`src/rtl/fifo_ctrl_4port.sv`:
```
// Circular-FIFO pointer/flag controller driving the write port and read select of a 32x8 4-port RAM.
// Write drives are combinational, r_valid follows an accepted pop by one cycle, and pushes are refused while full.
module fifo_ctrl_4port #(
   parameter int DATA_WIDTH = 8,
   parameter int ADDR_WIDTH = 5,
   parameter int AF_LEVEL   = 28,
   parameter int AE_LEVEL   = 4
) (
   input  logic                  i_clk,
   input  logic                  i_reset,
   input  logic                  i_wr,
   input  logic [DATA_WIDTH-1:0] i_wr_data,
   input  logic                  i_rd,
   input  logic                  i_clr_err,
   output logic                  o_wr_en,
   output logic [ADDR_WIDTH-1:0] o_w_s,
   output logic [DATA_WIDTH-1:0] o_w_d,
   output logic [ADDR_WIDTH-1:0] o_r_s1,
   output logic                  o_r_valid,
   output logic                  o_full,
   output logic                  o_empty,
   output logic                  o_almost_full,
   output logic                  o_almost_empty,
   output logic [ADDR_WIDTH:0]   o_count,
   output logic                  o_overflow,
   output logic                  o_underflow
);
   localparam int                PW     = ADDR_WIDTH + 1;
   localparam logic [PW-1:0]     AF_LVL = PW'(AF_LEVEL);
   localparam logic [PW-1:0]     AE_LVL = PW'(AE_LEVEL);

   logic [PW-1:0] r_wptr, r_rptr;
   logic          r_valid, r_ovf, r_udf;
   logic [PW-1:0] w_count;
   logic          w_full, w_empty, w_push, w_pop;

   // The extra wrap bit distinguishes full from empty when the low bits match.
   assign w_count = r_wptr - r_rptr;
   assign w_empty = (r_wptr == r_rptr);
   assign w_full  = (r_wptr[ADDR_WIDTH-1:0] == r_rptr[ADDR_WIDTH-1:0]) &&
                    (r_wptr[ADDR_WIDTH] != r_rptr[ADDR_WIDTH]);
   assign w_push  = i_wr & ~w_full;
   assign w_pop   = i_rd & ~w_empty;

   always_ff @(posedge i_clk or negedge i_reset) begin
      if (!i_reset) begin
         r_wptr  <= '0;
         r_rptr  <= '0;
         r_valid <= 1'b0;
         r_ovf   <= 1'b0;
         r_udf   <= 1'b0;
      end else begin
         if (w_push) r_wptr <= r_wptr + 1'b1;
         if (w_pop)  r_rptr <= r_rptr + 1'b1;
         r_valid <= w_pop;
         // A new error in the same cycle as clr_err keeps the flag set.
         if (i_wr && w_full)  r_ovf <= 1'b1;
         else if (i_clr_err)  r_ovf <= 1'b0;
         if (i_rd && w_empty) r_udf <= 1'b1;
         else if (i_clr_err)  r_udf <= 1'b0;
      end
   end

   assign o_wr_en        = w_push;
   assign o_w_s          = r_wptr[ADDR_WIDTH-1:0];
   assign o_w_d          = i_wr_data;
   assign o_r_s1         = r_rptr[ADDR_WIDTH-1:0];
   assign o_r_valid      = r_valid;
   assign o_full         = w_full;
   assign o_empty        = w_empty;
   assign o_almost_full  = (w_count >= AF_LVL);
   assign o_almost_empty = (w_count <= AE_LVL);
   assign o_count        = w_count;
   assign o_overflow     = r_ovf;
   assign o_underflow    = r_udf;
endmodule
```
`config.mk`:
```
export PLATFORM = asap7
export DESIGN_NAME = fifo_ctrl_4port
export DESIGN_NICKNAME = d
export VERILOG_FILES = /design/src/rtl/fifo_ctrl_4port.sv
export SDC_FILE = /design/constraint.sdc
export NUM_CORES = 1
export LEC_CHECK = 0
export ABC_AREA = 1
export BUFFER_PORTS_ARGS = -buffer_cell BUFx4_ASAP7_75t_R
export CORE_MARGIN = 1.5
export CORE_UTILIZATION = 55
export CORNER = BC
export CTS_CLUSTER_DIAMETER = 20
export CTS_CLUSTER_SIZE = 40
export DETAILED_ROUTE_END_ITERATION = 16
export GPL_TIMING_DRIVEN = 0
export MAX_ROUTING_LAYER = M5
export PLACE_DENSITY_LB_ADDON = 0.12
export SLEW_MARGIN = 10
export SYNTH_ARGS = -nofsm -noshare
export SYNTH_HDL_FRONTEND = slang
export SYNTH_SLANG_ARGS = --single-unit
```
`constraint.sdc`:
```
# times in ps, capacitances in fF
create_clock -name i_clk -period 400 [get_ports i_clk]
set_input_delay 0 -clock i_clk [delete_from_list [all_inputs] [get_ports i_clk]]
set_output_delay 0 -clock i_clk [all_outputs]
set_load 5 [all_outputs]
```
==> metrics, run 1 <==
ANT cells 0; count leader, synth NAND2x1; CP arrival about 260 ps; status complete, no violations; iteration count of the initial detailed-routing pass 3; sequential share of the synthesized area 0.275; gr ovfl total 0; Syn Std Cell Area a little over 20 um^2; DRC Markers 0; WL final ~400 um; CTS max path bufs 2; CTS sink count 15; final clock skew 2.21 ps; average size of a mapped cell between 0.1 and 0.15 um^2; PortBufs 36; Sum Neg Setup Slack 0 ps; crit path capture type output pin; DRT antenna net count 0; P&R area growth vs syn 31.9%; Final Hold Fails 0; CORE AREA roughly 36 um^2; min Tclk post-route about 260 ps; max-slew violation count 0; Synth area leaders DFFASRHQNx1 (28%), NAND2x1 (20%), XOR2x2 (16%); cell count after synthesis about 170; CP startpoint kind register; Post-synth top cells NAND2x1 (48), XOR2x2 (21), BUFx2 (19); CTS root buf BUFx2; Detailed Route Iter0 Violations 6; CTS tree built; Worst-path clk slew just over 20 ps; I/O pin count 45; Final Setup Violations 0; Yosys top cell by area DFFASRHQNx1; worst hold path depth 4; Post-layout nets between 200 and 300; routability cong. 0.515; synth unique cells 22; row count 22; Initial Utilization 0.570; share of cells above drive strength 1 0.451; pin count of the biggest net entering global routing 16; ys flop type DFFASRHQNx1; latest clock arrival within the worst-skew pair 32 ps; critical path fanouts, max 5; Synth async-reset ratio 1.00; vias in the first global route 1486; first-pass GRT wire length around 660 um; dpl hpwl 335 um; CTS Buf Count 3; DIE AREA around 83 um^2; Die H between 9 and 10 um; Synth Register Bits 15; cells on worst reg2reg path 5; Max Clock Freq 3880 MHz; Rel. slew slack 0.832; H-tree depth 1; critical path class reg -> out; vias per cell 5.32; Synth Warn # 1; vias approximately 1500; Critical Path RT roughly 400 ps; Worst Tran Pin Value 53.6 ps; fin crit share 0.645; hold buffer count at CTS 10; wire per inst 1.42 um; min-delay worst type in -> reg; Global Route Usage Sum 0.0788; Post-CTS Resized 0; RSZ-0062 raised after global routing false; post-synth top area share 0.275; die width a little over 9 um; Post-CTS Setup Inserts 0; max-cap violation count 0
[state kept, by name, summed over array words and instances, names as in the netlist]
name and count:
o_underflow 1, o_overflow 1, r_wptr 6, r_rptr 6, o_r_valid 1
[cell usage in the layout (no fill, tap or decap), drive strengths merged]
master and n:
NOR2 19, NAND3 1, OAI21 3, XNOR2 3
AOI22 1, INV 23, XOR2 21, NAND2 49
AO21 2, DFFASRHQN 15, MAJ 1, AOI21 7
TIEHI 15, AND3 1, AND2 1, BUF 72
FA 1
[kinds of logic after synthesis]
family,count (synthesis),share of synthesized area
XOR/XNOR,24,0.186
buffers and inverters,45,0.135
AO/OA/AOI/OAI,13,0.0720
flip-flops,15,0.275
other,1,0.00212
AND/OR/NAND/NOR,71,0.313
adder cells (fa/ha/maj),2,0.0162
[area by class of cell]
cell class / count / area, um^2
Tap cell: 44 / 1.28
Multi-Input combinational cell: 110 / 12.1
Tie cell: 15 / 0.656
Buffer: 22 / 1.71
Inverter: 23 / 1.08
Clock buffer: 4 / 0.292
Timing Repair Buffer: 46 / 4.40
Sequential cell: 15 / 5.69
Fill cell: 214 / 9.01
[per-layer routing]
layer  share of wire  wire length [um]  global-route usage
M2              0.40               159               0.128
M3              0.48               190               0.120
M4             0.063                25              0.0167
M5             0.053                21              0.0311
M6                 0                 0                   -
M7                 0                 0                   -
[final timing paths]
check	from	to	slack, ps
worst max-delay path	r_rptr[0]$_DFFE_PN0P_	o_almost_empty	142
worst min-delay path	i_rd	o_r_valid$_DFF_PN0_	5
worst max register to register	r_rptr[4]$_DFFE_PN0P_	r_wptr[0]$_DFFE_PN0P_	183
worst min register to register	r_wptr[5]$_DFFE_PN0P_	r_wptr[5]$_DFFE_PN0P_	59
max in group asynchronous	i_reset	r_wptr[0]$_DFFE_PN0P_	378
min in group asynchronous	i_reset	o_overflow$_DFFE_PN0P_	10
[critical path: stages, from the launching register on]
cell and delay (ps):
DFFASRHQNx1 60, INVx1 20, NAND2x1 16, INVx1 11
FAx1 25, XOR2x2 36, NOR2x1 10, AOI21x1 11
NAND2x1 8, NOR2x1 7, BUFx4 21
[stage by stage]
stage	std cells	area [um^2]	hold slack, ps	setup slack, ps	utilization
floorplan	185	21.3	-16.9	195	-
global placement	265	26.2	8.97	183	0.723
detailed placement	265	26.2	8.87	180	0.723
CTS	279	27.2	3.15	142	0.751
global route	279	27.2	3.96	131	0.751
finish	279	27.2	4.62	142	0.751
Power of run 1 is not shown: default switching activity piles up to over one toggle a cycle in this logic, so the estimate is an artifact.
==> run 2, diff against run 1 <==
--- a/config.mk
+++ b/config.mk
@@ -5,10 +5,10 @@
 export SDC_FILE = /design/constraint.sdc
 export NUM_CORES = 1
 export LEC_CHECK = 0
-export ABC_AREA = 1
+export ABC_AREA = 0
 export BUFFER_PORTS_ARGS = -buffer_cell BUFx4_ASAP7_75t_R
 export CORE_MARGIN = 1.5
-export CORE_UTILIZATION = 55
+export CORE_UTILIZATION = 52
 export CORNER = BC
 export CTS_CLUSTER_DIAMETER = 20
 export CTS_CLUSTER_SIZE = 40
==> constraint.sdc (replaced) <==
# times in ps, capacitances in fF
create_clock -name i_clk -period 260 [get_ports i_clk]
set_input_delay 0 -clock i_clk [delete_from_list [all_inputs] [get_ports i_clk]]
set_output_delay 0 -clock i_clk [all_outputs]
set_load 5 [all_outputs]
==> run 2 against run 1 <==
Net effect: worst hold slack improved by 4.7 ps; routed wire length shrank 4.3%; critical path depth fell by 1; clock-buffer cell count unchanged; setup slack worse by 130 ps; area after synthesis decreased by 13%; register-to-register slack lost 140 ps; sequential cell count is the same; global-route usage is 0.15 points higher; core utilization increased by 0.21 points; final area fell by 8.5%; via count down 11%; critical path type unchanged; largest cell class unchanged; highest routed layer unchanged.
==> metrics, run 2 <==
Most Frequent Cell on Critical Path MAJx2; status complete, no violations; top flop regs r_rptr: 6 flops, r_wptr: 6 flops; row count 21 (-4.5%); CORE AREA 33.1 um^2 (-8.8%); Final Setup Violations 0 (unchanged); CP startpoint kind register; Max Clock Freq about 4000 MHz; M4 wire len 52 um (+110%); DIE AREA 79.0 um^2 (-5.1%); CTS root buf BUFx2; count leader, synth BUFx2; wire per inst 1.62 um (+14%); family with the most delay on the worst path adder cells; wl on M2 133 um (-16%); pin count of the biggest net entering global routing 16 (unchanged); min Tclk post-route 252 ps; Sum Neg Setup Slack 0 ps (unchanged); PortBufs 36 (unchanged); Multi-input gate area 9.27 um^2 (-24%); cell count after synthesis 125 (-27%); iteration count of the initial detailed-routing pass 3 (unchanged); fillers 188 (-12%); flop-to-flop setup slack 45 ps (-138 ps); Detailed Route Iter0 Violations 14 (+8); Critical R2R Capture r_rptr[5]$_DFFE_PN0P_; critical path class reg -> out; max-slew violation count 0 (unchanged); CP cell instances BUFx6f -> INVx3 -> AND2x2 -> FAx1 -> MAJx2 -> MAJx2 -> XNOR2x2 -> AND5x1 -> BUFx4; die width 8.89 um (-2.6%); RSZ-0062 raised after global routing false; Worst Tran Pin Value 60.8 ps (+7.22 ps); min-delay worst type in -> reg; reg2reg start r_rptr[0]$_DFFE_PN0P_; DRC Markers 0 (unchanged); cells on worst reg2reg path 8 (+3); placed inst area 23.5 um^2 (-10%); crit path launch r_rptr[0]$_DFFE_PN0P_; CTS max path bufs 2 (unchanged); ANT cells 0 (unchanged); Post-CTS Resized 0 (unchanged); WHS 9.31 ps (+4.69 ps); DRT antenna net count 0 (unchanged); Synth Warn # 1 (unchanged); CP arrival 252 ps (-6 ps); latest clock arrival within the worst-skew pair 32 ps (about the same); commonest non-fill, non-tap cell in the layout BUFx4; slowest cell on the critical path DFFASRHQNx1; synth unique cells 33 (+50%); crit path capture o_almost_empty; CTS tree built; Synth Register Bits 15 (unchanged); Critical Path RT 260 ps (-140 ps); H-tree depth 1 (unchanged); Reg area 5.69 um^2 (unchanged); fin crit share 0.969; sequential share of the synthesized area 0.315 (+0.0399); Post-layout nets 208 (-17%); crit path capture type output pin; max-cap violation count 0 (unchanged); average size of a mapped cell 0.144 um^2 (+20%); WP buf/inv 3 (unchanged); ys flop type DFFASRHQNx1; I/O pin count 45 (unchanged); Syn Std Cell Area 18.0 um^2 (-13%); routability cong. 0.561 (+8.9%); dpl hpwl 312 um (-6.7%); Global Route Usage Sum 0.0803 (+0.00148); first-pass GRT wire length 620 um (-6.6%); P&R area growth vs syn 38.2%; vias per cell 5.61 (+5.5%); gr ovfl total 0 (unchanged); Synth area leaders DFFASRHQNx1 (32%), XNOR2x1 (7.8%), BUFx2 (7.7%); final clock skew 2.16 ps (-0.0557 ps); Finished Cell Area 24.9 um^2 (-8.5%); CTS sink count 15 (unchanged); DR WL M3 178 um (-6.3%); Synth async-reset ratio 1.00 (unchanged); Post-synth top cells BUFx2 (19), DFFASRHQNx1 (15), INVx1 (12); Initial Utilization 0.545 (-0.0242); Rel. slew slack 0.810 (-0.0226); Final Hold Fails 0 (unchanged); commonest cells after routing, fill and taps aside BUFx4 (36), BUFx2 (33), DFFASRHQNx1 (15), TIEHIx1 (15), INVx1 (12); Critical Path Max Stage Delay 44 ps (-15 ps); Yosys top cell by area DFFASRHQNx1; WL final 380 um (-4.3%); Die H 8.89 um (-2.6%); CTS Buf Count 3 (unchanged); critical path fanouts, max 3 (-2); vias 1318 (-11%); Worst-path clk slew 20 ps (about the same); post-synth top area share 0.315 (+0.0399); share of cells above drive strength 1 0.575 (+0.124); vias in the first global route 1303 (-12%); critical path depth 9 (-1)
-- run 2: cell count changes after synthesis, moves of 4 or more --
cell     delta
NAND2x1    -48
OR3x1       +5
AND2x2      +4
XNOR2x1     +8
XOR2x2     -14
INVx1       -6
AOI21x1     -6
NOR2x1     -15
BUFx6f      +4
OR4x1       +8
-- run 2: layout make-up --
class	instances	area share
multi-input cells	67	0.372
flip-flops and latches	15	0.228
repair buffers	50	0.191
plain buffers	24	0.0848
well taps	42	0.0492
inverters	18	0.0369
tie cells	15	0.0263
clock buffers	4	0.0117
-- run 2: per-layer routing --
layer / GRT usage / part of all wire
M7: - / 0
M3: 0.124 / 0.47
M4: 0.0351 / 0.14
M2: 0.121 / 0.35
M5: 0.0205 / 0.045
M6: - / 0
-- run 2: worst min-delay path, cell delays in order --
cell    delay [ps]
BUFx2           10
BUFx4           17
INVx1           11
NOR2x1          15
-- run 2: through the flow --
step                 util  setup WS (ps)  cells
floorplan               -           44.0    139
global placement    0.712           34.2    217
detailed placement  0.712           32.1    217
CTS                 0.743           2.73    231
global route        0.754           1.61    235
finish              0.754           8.09    235
-- run 2: logic make-up (layout without fill, tap and decap cells) --
group,count (synthesis),count (layout),synth area share
AOI/OAI and AO/OA,20,20,0.174
xor gates and xnor gates,20,20,0.184
adders and majority gates,3,3,0.0259
and+or+nand+nor,24,24,0.130
buffers and inverters,42,96,0.168
other,1,15,0.00243
DFF,15,15,0.315
-- run 2: how the worst min path moves through the flow --
stage | start | end | cells after the start
floorplan | i_reset | o_overflow$_DFFE_PN0P_ | 0
global placement | i_reset | r_wptr[5]$_DFFE_PN0P_ | 1
detailed placement | i_reset | r_wptr[5]$_DFFE_PN0P_ | 1
CTS | i_clr_err | o_overflow$_DFFE_PN0P_ | 4
global route | i_rd | o_r_valid$_DFF_PN0_ | 4
finish | i_rd | o_r_valid$_DFF_PN0_ | 4
-- run 2: repair_timing --
action | in CTS | in global routing
setup endpoints to repair | 2 | 2
hold endpoints to repair | 18 | 1
hold buffers | 9 | 1
setup buffers | 1 | 3
Power of run 2 is left out for the same reason.
==> run 3, diff against run 2 <==
--- a/config.mk
+++ b/config.mk
@@ -5,13 +5,14 @@
 export SDC_FILE = /design/constraint.sdc
 export NUM_CORES = 1
 export LEC_CHECK = 0
-export ABC_AREA = 0
+export ABC_AREA = 1
+export ABC_CLOCK_PERIOD_IN_PS = 260
 export BUFFER_PORTS_ARGS = -buffer_cell BUFx4_ASAP7_75t_R
 export CORE_MARGIN = 1.5
-export CORE_UTILIZATION = 52
+export CORE_UTILIZATION = 53
 export CORNER = BC
 export CTS_CLUSTER_DIAMETER = 20
-export CTS_CLUSTER_SIZE = 40
+export CTS_CLUSTER_SIZE = 10
 export DETAILED_ROUTE_END_ITERATION = 16
 export GPL_TIMING_DRIVEN = 0
 export MAX_ROUTING_LAYER = M5
==> run 3 against run 2 <==
Net effect: cell count is 20% higher; non-clock buffer count is 4 lower; register-to-register slack worse by 2 ps; first-iteration DRC count is 21% higher; critical endpoint unchanged.
==> metrics, run 3 (synthesis results as in run 1) <==
P&R area growth vs syn 32.8%; crit path launch r_rptr[0]$_DFFE_PN0P_; Worst Tran Pin Value 56.5 ps (-4.33 ps); iteration count of the initial detailed-routing pass 2 (-1); DRT antenna net count 0 (unchanged); worst hold path depth 4 (unchanged); commonest non-fill, non-tap cell in the layout NAND2x1; Post-CTS Resized 0 (unchanged); CP arrival 246 ps (-6 ps); fin crit share 0.947 (-0.0223); WL final 384 um (+1.1%); CTS root buf BUFx2; Critical Path RT 260 ps (about the same); max-cap violation count 0 (unchanged); gr ovfl total 0 (unchanged); pin count of the biggest net entering global routing 16 (unchanged); Final Setup Violations 0 (unchanged); commonest cells after routing, fill and taps aside NAND2x1 (48), BUFx4 (36), BUFx2 (33); reg2reg start r_rptr[4]$_DFFE_PN0P_; Initial Utilization 0.560 (+0.0143); dpl hpwl 318 um (+1.8%); Max Clock Freq 4060 MHz (+2.4%); die width 9.24 um (+4.0%); wire per inst 1.37 um (-15%); CORE AREA 36.9 um^2 (+12%); CTS max path bufs 2 (unchanged); I/O pin count 45 (unchanged); Detailed Route Iter0 Violations 17 (+3); status complete, no violations; vias per cell 5.19 (-7.4%); critical path fanouts, max 3 (unchanged); Final Hold Fails 0 (unchanged); Rel. slew slack 0.823 (+0.0135); final clock skew 2.27 ps (+0.109 ps); critical path class reg -> out; Worst-path clk slew 20 ps (about the same); vias 1459 (+11%); RSZ-0062 raised after global routing false; row count 22 (+4.8%); ANT cells 0 (unchanged); Hold Path Origin i_rd; min-delay worst type in -> reg; CTS sink count 15 (unchanged); max-slew violation count 0 (unchanged); CTS Buf Count 3 (unchanged); routability cong. 0.517 (-7.8%); CTS tree built; DRC Markers 0 (unchanged); PortBufs 36 (unchanged); share of cells above drive strength 1 0.456 (-0.119); Post-layout nets 252 (+21%); Sum Neg Setup Slack 0 ps (unchanged); DIE AREA 85.4 um^2 (+8.1%); cells on worst reg2reg path 5 (-3); first-pass GRT wire length 624 um (+0.65%); Global Route Usage Sum 0.0746 (-0.00565); latest clock arrival within the worst-skew pair 33 ps (about the same); vias in the first global route 1399 (+7.4%); Die H 9.24 um (+4.0%); top flop regs r_rptr: 6 flops, r_wptr: 6 flops; min Tclk post-route 246 ps (-5.79 ps); H-tree depth 1 (unchanged); crit path capture type output pin; CP startpoint kind register
[run 3: cell count changes in the layout (fill, tap and decap cells not counted), moves of 6 or more]
cell,delta
OR4x1,-8
XNOR2x1,-8
XOR2x2,+14
NOR2x1,+15
INVx1,+6
AOI21x1,+6
NAND2x1,+48
[run 3: final cells by class]
type / instances / area (um^2)
Inverter: 23 / 1.08
Clock buffer: 4 / 0.292
Multi-Input combinational cell: 110 / 12.1
Timing Repair Buffer: 48 / 4.58
Sequential cell: 15 / 5.69
Buffer: 22 / 1.71
Tie cell: 15 / 0.656
Fill cell: 213 / 9.48
Tap cell: 44 / 1.28
[run 3: timing repair]
action                                  CTS  global route
hold buffers                             10             0
endpoints found under the setup margin    0             2
setup buffers                             0             2
endpoints found under the hold margin    26             0
[run 3: path summary, 6_finish.rpt]
kind / endpoint / slack, ps
hold reg to reg: r_wptr[5]$_DFFE_PN0P_ / 60
max in group asynchronous: r_rptr[0]$_DFFE_PN0P_ / 238
hold / removal: o_r_valid$_DFF_PN0_ / 4
setup reg to reg: r_rptr[0]$_DFFE_PN0P_ / 44
setup / recovery: o_almost_empty / 14
min in group asynchronous: o_overflow$_DFFE_PN0P_ / 9
[run 3: worst max-delay path, cell delays in order, from the launching register on]
cell and delay, ps:
DFFASRHQNx1 49, INVx1 16, NAND2x1 14, INVx1 11, FAx1 28, XOR2x2 37
NOR2x1 10, AOI21x1 11, NAND2x1 8, NOR2x1 7, BUFx4 21
[run 3: metal layers]
metal | up-vias | global-route usage | wire [um]
M7 | - | - | 0
M6 | 0 | - | 0
M2 | 763 | 0.122 | 156
M3 | 73 | 0.105 | 172
M1 | 598 | - | -
M4 | 25 | 0.0197 | 28
M5 | 0 | 0.0355 | 26
[run 3: metrics by stage]
| stage | setup slack, ps | area (um^2) | hold slack [ps] | std cells | util |
|---|---|---|---|---|---|
| 2_1_floorplan | 54.8 | 21.3 | -16.9 | 185 | - |
| 3_3_place_gp | 42.5 | 26.2 | 9.02 | 265 | 0.711 |
| 3_5_place_dp | 40.1 | 26.2 | 8.89 | 265 | 0.711 |
| 4_1_cts | 1.02 | 27.2 | 2.14 | 279 | 0.738 |
| 5_1_grt | 5.08 | 27.4 | 3.98 | 281 | 0.743 |
| 6_report | 13.9 | 27.4 | 4.05 | 281 | 0.743 |
Power of run 3 is left out for the same reason.
